File: src/rtl/sop_sweep_ctrl.sv
// sop_sweep_ctrl: clocked self-check wrapper around a combinational SoP bank.
// Steps the bank through every minterm (0 .. 2^NIN-1) and captures each
// function output into a per-function minterm mask. The masks are then compared
// against exp_mask, and the sequence finishes with a one-cycle done pulse.
//
// Ports:
//   clk, rst_n  rising-edge clock, asynchronous active-low reset
//   start       begin sweep (honoured only in IDLE)
//   step        (SOP_SWEEP_STEP_EN only) level gate to leave DRIVE
//   abort       synchronous cancel back to IDLE, no done pulse
//   drive       minterm index applied to the bank (MSB = x)
//   f_in        bank outputs, bit f = function f
//   exp_mask    expected masks, [f*2^NIN +: 2^NIN] per function
//   mask_out    captured masks, same layout as exp_mask
//   mismatch    per-function compare fail, valid from the done cycle on
//   busy        sweep in progress
//   done        one-cycle completion pulse
//   pass        no mismatches; held until the next start
//
// Optional feature macro: SOP_SWEEP_STEP_EN (adds the step input).

// One function lane: captures a function's minterm mask and reports whether
// it differs from the expected mask.
module sop_sweep_lane #(
  parameter int NIN = 3
) (
  input  logic               clk,
  input  logic               rst_n,
  input  logic               clr,
  input  logic               cap,
  input  logic [NIN-1:0]     idx,
  input  logic               f,
  input  logic [(1<<NIN)-1:0] exp_bits,
  output logic [(1<<NIN)-1:0] mask,
  output logic               diff
);
  always_ff @(posedge clk or negedge rst_n) begin
    if (!rst_n)   mask      <= '0;
    else if (clr) mask      <= '0;
    else if (cap) mask[idx] <= f;
  end

  // An X/Z sample propagates into diff on purpose, so it cannot read as a pass.
  assign diff = |(mask ^ exp_bits);
endmodule

module sop_sweep_ctrl #(
  parameter int NIN    = 3,
  parameter int NFUNC  = 5,
  parameter int SETTLE = 1
) (
  input  logic                        clk,
  input  logic                        rst_n,
  input  logic                        start,
`ifdef SOP_SWEEP_STEP_EN
  input  logic                        step,
`endif
  input  logic                        abort,
  output logic [NIN-1:0]              drive,
  input  logic [NFUNC-1:0]            f_in,
  input  logic [NFUNC*(1<<NIN)-1:0]   exp_mask,
  output logic [NFUNC*(1<<NIN)-1:0]   mask_out,
  output logic [NFUNC-1:0]            mismatch,
  output logic                        busy,
  output logic                        done,
  output logic                        pass
);
  localparam int M  = 1 << NIN;
  localparam int CW = (SETTLE > 1) ? $clog2(SETTLE) : 1;
  localparam logic [CW-1:0]  CNT_LAST = CW'((SETTLE > 0) ? SETTLE - 1 : 0);
  localparam logic [NIN-1:0] LAST_MT  = NIN'(M - 1);

  // Without a settle count or step gate, DRIVE would take zero cycles. In that
  // case the FSM bypasses DRIVE, so each minterm costs exactly one cycle.
`ifdef SOP_SWEEP_STEP_EN
  localparam bit SKIP_DRIVE = 1'b0;
  wire go = step;
`else
  localparam bit SKIP_DRIVE = (SETTLE == 0);
  wire go = 1'b1;
`endif

  typedef enum logic [1:0] {IDLE, DRIVE, SAMPLE, CHECK} state_t;
  state_t state, nstate;

  logic [CW-1:0]    cnt;
  logic [NFUNC-1:0] diff;
  logic             accept, cap, chk, abrt, cnt_inc, cnt_clr;

  wire settled = (SETTLE == 0) || (cnt == CNT_LAST);
  wire last    = (drive == LAST_MT);
  localparam state_t AFTER_MT = SKIP_DRIVE ? SAMPLE : DRIVE;

  always_ff @(posedge clk or negedge rst_n) begin
    if (!rst_n) state <= IDLE;
    else        state <= nstate;
  end

  always_comb begin
    nstate  = state;
    accept  = 1'b0;
    cap     = 1'b0;
    chk     = 1'b0;
    abrt    = 1'b0;
    cnt_inc = 1'b0;
    cnt_clr = 1'b0;
    case (state)
      IDLE: if (start && !abort) begin
        accept = 1'b1;
        nstate = AFTER_MT;
      end
      DRIVE: begin
        if (!settled) cnt_inc = 1'b1;
        else if (go) begin
          cnt_clr = 1'b1;
          nstate  = SAMPLE;
        end
      end
      SAMPLE: begin
        cap    = 1'b1;
        nstate = last ? CHECK : AFTER_MT;
      end
      CHECK: begin
        chk    = 1'b1;
        nstate = IDLE;
      end
      default: nstate = IDLE;
    endcase
    // abort overrides whatever the active state wanted to do this cycle
    if (state != IDLE && abort) begin
      nstate  = IDLE;
      abrt    = 1'b1;
      cap     = 1'b0;
      chk     = 1'b0;
      cnt_inc = 1'b0;
      cnt_clr = 1'b0;
    end
  end

  always_ff @(posedge clk or negedge rst_n) begin
    if (!rst_n) begin
      drive    <= '0;
      cnt      <= '0;
      mismatch <= '0;
      busy     <= 1'b0;
      done     <= 1'b0;
      pass     <= 1'b0;
    end else begin
      done <= chk;
      if (abrt) begin
        drive <= '0;
        cnt   <= '0;
        busy  <= 1'b0;
        pass  <= 1'b0;
      end else begin
        if (accept) begin
          drive    <= '0;
          cnt      <= '0;
          mismatch <= '0;
          pass     <= 1'b0;
          busy     <= 1'b1;
        end
        if (cnt_inc) cnt <= cnt + CW'(1);
        if (cnt_clr) cnt <= '0;
        // no wrap: the last minterm leaves drive in place for CHECK
        if (cap && !last) drive <= drive + NIN'(1);
        if (chk) begin
          mismatch <= diff;
          pass     <= ~|diff;
          busy     <= 1'b0;
        end
      end
    end
  end

  for (genvar f = 0; f < NFUNC; f++) begin : g_lane
    sop_sweep_lane #(.NIN(NIN)) u_lane (
      .clk      (clk),
      .rst_n    (rst_n),
      .clr      (accept),
      .cap      (cap),
      .idx      (drive),
      .f        (f_in[f]),
      .exp_bits (exp_mask[f*M +: M]),
      .mask     (mask_out[f*M +: M]),
      .diff     (diff[f])
    );
  end
endmodule

File: config.mk
export PLATFORM = asap7
export DESIGN_NAME = sop_sweep_ctrl
export DESIGN_NICKNAME = d
export VERILOG_FILES = /design/src/rtl/sop_sweep_ctrl.sv
export SDC_FILE = /design/constraint.sdc
export NUM_CORES = 1
export LEC_CHECK = 0
export BUFFER_PORTS_ARGS = -buffer_cell BUFx2_ASAP7_75t_R
export CAP_MARGIN = 20
export CORE_ASPECT_RATIO = 1.25
export CORE_MARGIN = 2
export CORE_UTILIZATION = 55
export CORNER = TC
export DETAILED_ROUTE_END_ITERATION = 7
export PLACE_DENSITY = 0.84
export SETUP_SLACK_MARGIN = 2.0
export SKIP_CTS_REPAIR_TIMING = 1
export SYNTH_ARGS = -nofsm -noshare
export SYNTH_HDL_FRONTEND = slang
export SYNTH_SLANG_ARGS = --single-unit
File: constraint.sdc
# times in ps, capacitances in fF
create_clock -name clk -period 470 [get_ports clk]
set_input_delay 47 -clock clk [delete_from_list [all_inputs] [get_ports clk]]
set_output_delay 47 -clock clk [all_outputs]
set_load 5 [all_outputs]
==> impl_table.tex <==
\begin{tabular}{lr}
\hline
Metric & Value \\
\hline
\multicolumn{2}{l}{\textbf{Global route}} \\
\quad Wire length of the first global-routing pass & 1650 um \\
\quad Via count of the first global-routing pass & 3,078 \\
\quad Pin count of the biggest net entering global routing & 54 \\
\quad Leftover overflow at the end of global routing & 0 \\
\quad Overall global routing resource usage & 7.49\% \\
\multicolumn{2}{l}{\textbf{Detailed routing}} \\
\quad Vias & 3,296 \\
\quad Via-to-Cell Ratio & 6.44 \\
\quad Total wire length & 1050 um \\
\quad Total iterations of the first detailed-routing run & 3 \\
\quad Wire length per cell & 2.05 um \\
\quad Number of DRC violations after detailed-routing iteration 0 & 186 \\
\quad Post-route antenna net violation count & 0 \\
\quad DRC violations left & 0 \\
\multicolumn{2}{l}{\textbf{STA}} \\
\quad Worst Skew & 8.14 ps \\
\quad Final critical delay including setup and external delays & 312 ps \\
\quad Final-layout worst hold slack & 7.07 ps \\
\quad Fin. max-slew vios & 0 \\
\quad Setup TNS & 0 ps \\
\quad Period Utilization, post-route & 66.3\% \\
\quad RSZ-0062 raised after global routing & no \\
\quad Maximum clock frequency & 3.21 GHz \\
\quad Final setup violation count & 0 \\
\quad Final number of hold-violating endpoints & 0 \\
\quad Rel. slew slack & 20.8\% \\
\quad Actual transition at the worst max-transition pin & 253 ps \\
\multicolumn{2}{l}{\textbf{Floorplan}} \\
\quad Core Region & 77.2 um2 \\
\quad Die height & 14.0 um \\
\quad DIE AREA & 168 um2 \\
\quad I/O pin count & 100 \\
\quad Row count & 36 \\
\quad Initial standard-cell utilization of the core & 57.1\% \\
\quad Die extent in x & 12.0 um \\
\multicolumn{2}{l}{\textbf{Cells and area}} \\
\quad Synthesis-to-finish area growth & 24.3\% \\
\quad Final std cells w/o fill & 512 \\
\quad Ratio of cells with drive above 1 in the final layout & 45.7\% \\
\quad Number of nets in the layout & 488 \\
\quad Number of inserted diodes & 0 \\
\multicolumn{2}{l}{\textbf{Worst setup path}} \\
\quad Cell with the largest stage delay on the worst path & DFFASRHQNx1 \\
\quad Cell-by-cell trace of the critical path & INVx1, OR3x2, OR4x1, NAND2x1, OA211x2 \\
\quad Category of the worst setup path capture point & register \\
\quad Maximum fanout count along the critical path & 11 \\
\quad Critical path data required time & 512 ps \\
\quad Start-to-end type of the worst setup path & register to register \\
\quad Startpoint kind of the worst setup timing path & register \\
\quad Data arrival time of the critical path & 354 ps \\
\quad Delay contributed by the slowest stage of the critical path & 86 ps \\
\multicolumn{2}{l}{\textbf{CTS}} \\
\quad Clk sinks & 53 \\
\quad Maximum buffer depth of the clock tree & 2 \\
\quad Clock insertion delay at the later pin of the skew report & 61 ps \\
\quad CTS Root Buffer Type & BUFx2 \\
\quad Clock H-tree levels & 2 \\
\quad Num CTS Buffers & 5 \\
\quad Clock transition at the registers of the reported paths & 53 ps \\
\quad CTS tree & done \\
\multicolumn{2}{l}{\textbf{Flow run}} \\
\quad Max-Cap Viols & 0 \\
\multicolumn{2}{l}{\textbf{Placed design}} \\
\quad Final GP Congestion & 0.558 \\
\quad Count of buffers inserted at the top-level ports & 99 \\
\quad Number of cells in the design after placement & 504 \\
\quad Dpl hpwl & 835 um \\
\multicolumn{2}{l}{\textbf{Hold path}} \\
\quad Worst min path class & input pin to register \\
\multicolumn{2}{l}{\textbf{Synth}} \\
\quad Syn Std Cell Area & 44.1 um2 \\
\quad Top-count cell post-synth & INVx1 \\
\quad Synth area leaders & DFFASRHQNx1, XOR2x2, OA211x2, NAND2x1, INVx1 \\
\quad Yosys warnings & 1 \\
\quad Library cell with the largest summed area after synthesis & DFFASRHQNx1 \\
\quad Flip-flop and latch count after synthesis & 53 \\
\quad Distinct cell type count after synthesis & 29 \\
\quad Synth top cells by count & INVx1, DFFASRHQNx1, NAND2x1 \\
\quad Mean Syn Cell Area & 0.149 um2 \\
\quad Sequential-to-total area share from yosys stat & 45.6\% \\
\quad Post-synth top area share & 45.6\% \\
\quad Gate count after technology mapping & 296 \\
\quad Share of flip-flops with an asynchronous set or reset after synthesis & 100\% \\
\quad Most frequently used flop master after synthesis & DFFASRHQNx1 \\
\multicolumn{2}{l}{\textbf{Run status}} \\
\quad Outcome & complete, no violations \\
\multicolumn{2}{l}{\textbf{Pwr}} \\
\quad Switching Power & 0.0830 mW \\
\quad Design internal power & 0.133 mW \\
\quad Power per cell area & 3950 nW/um2 \\
\quad Worst VDD drop & 1410 uV \\
\quad Proportion of power drawn by the clock network & 31.8\% \\
\quad Power share of the sequential group & 41.3\% \\
\quad Static leakage & 40.8 nW \\
\quad Fraction of power consumed by combinational cells & 26.9\% \\
\quad Switching share of power & 38.4\% \\
\hline
\end{tabular}
==> power by group through the flow <==
| stage | clock (mW) | combinational, mW | sequential (mW) |
|---|---|---|---|
| after floorplan | 0 | 0.0405 | 0.0907 |
| after CTS | 0.0677 | 0.0584 | 0.0892 |
| after global routing | 0.0713 | 0.0611 | 0.0897 |
| final | 0.0688 | 0.0583 | 0.0893 |
| after global placement | 0 | 0.0574 | 0.0923 |
| after detailed placement | 0 | 0.0583 | 0.0923 |
==> final cells by class <==
cell class / instances / area (um2)
fillers: 414 / 22.4
flip-flops and latches: 53 / 20.1
multi-input cells: 168 / 19.6
repair buffers: 100 / 7.30
inverters: 58 / 2.62
tie cells: 53 / 2.32
well taps: 72 / 2.10
clock buffers: 6 / 0.569
clock inverters: 2 / 0.204
==> registers in the layout (all words and copies together) (netlist names) <==
| register | cells |
|---|---|
| busy | 1 |
| done | 1 |
| drive | 3 |
| g_lane.u_lane.mask | 40 |
| mismatch | 5 |
| pass | 1 |
| state | 2 |
==> worst max-delay path: cells and delay by family, from the launching register on <==
kind            cells  cell delay (ps)
flops               1               86
buf+inv             1               23
simple gates        3              153
compound gates      1               29
==> metal layers <==
| layer | up-vias | routed length [um] | track usage [%] |
|---|---|---|---|
| M1 | 1197 | - | - |
| M6 | 0 | 0 | 0 |
| M2 | 1772 | 331 | 14.8 |
| M5 | 0 | 63 | 3.11 |
| M3 | 268 | 539 | 15.8 |
| M7 | - | 0 | 0 |
| M4 | 59 | 117 | 2.71 |
==> stage by stage <==
| step | power (mW) | area, um2 | worst slack [ps] | utilization (%) |
|---|---|---|---|---|
| floorplan | 0.131 | 46.4 | 205 | - |
| global placement | 0.150 | 54.0 | 176 | 70.0 |
| detailed placement | 0.151 | 54.0 | 172 | 70.0 |
| CTS | 0.215 | 54.8 | 162 | 71.0 |
| global route | 0.222 | 54.8 | 152 | 71.0 |
| finish | 0.216 | 54.8 | 158 | 71.0 |
==> cell families (layout without fill, tap and decap cells) <==
family                     Yosys count  in the layout  synth area share [%]
other                                1             53                0.0992
DFF                                 53             53                  45.6
AOI/OAI and AO/OA                   55             55                  14.6
and+or+nand+nor                     73             73                  15.3
buffers and inverters               74            166                  9.89
xor gates and xnor gates            39             39                  14.2
adders and majority gates            1              1                 0.298
==> cells in the final DEF (no fill, tap or decap), types with 4 or more instances in the layout <==
master	count
AND4x1	6
AND5x1	5
BUFx2	104
DFFASRHQNx1	53
INVx1	56
NAND2x1	44
OA211x2	42
OAI22x1	4
OR3x1	6
TIEHIx1	53
XOR2x2	39
==> worst paths after layout <==
kind	startpoint	to	slack, ps	cells past startpoint
setup reg to reg	state[0]$_DFFE_PN0P_	g_lane[4].u_lane.mask[7]$_DFFE_PN0P_	158	5
hold reg to reg	mismatch[1]$_DFFE_PN0P_	mismatch[1]$_DFFE_PN0P_	56	1
max in group asynchronous	rst_n	g_lane[4].u_lane.mask[7]$_DFFE_PN0P_	390	1
hold / removal	abort	state[1]$_DFFE_PN0P_	7	3
min in group asynchronous	rst_n	busy$_DFFE_PN0P_	15	1
setup / recovery	state[0]$_DFFE_PN0P_	g_lane[4].u_lane.mask[7]$_DFFE_PN0P_	158	5
(Power assumes the default switching activity.)
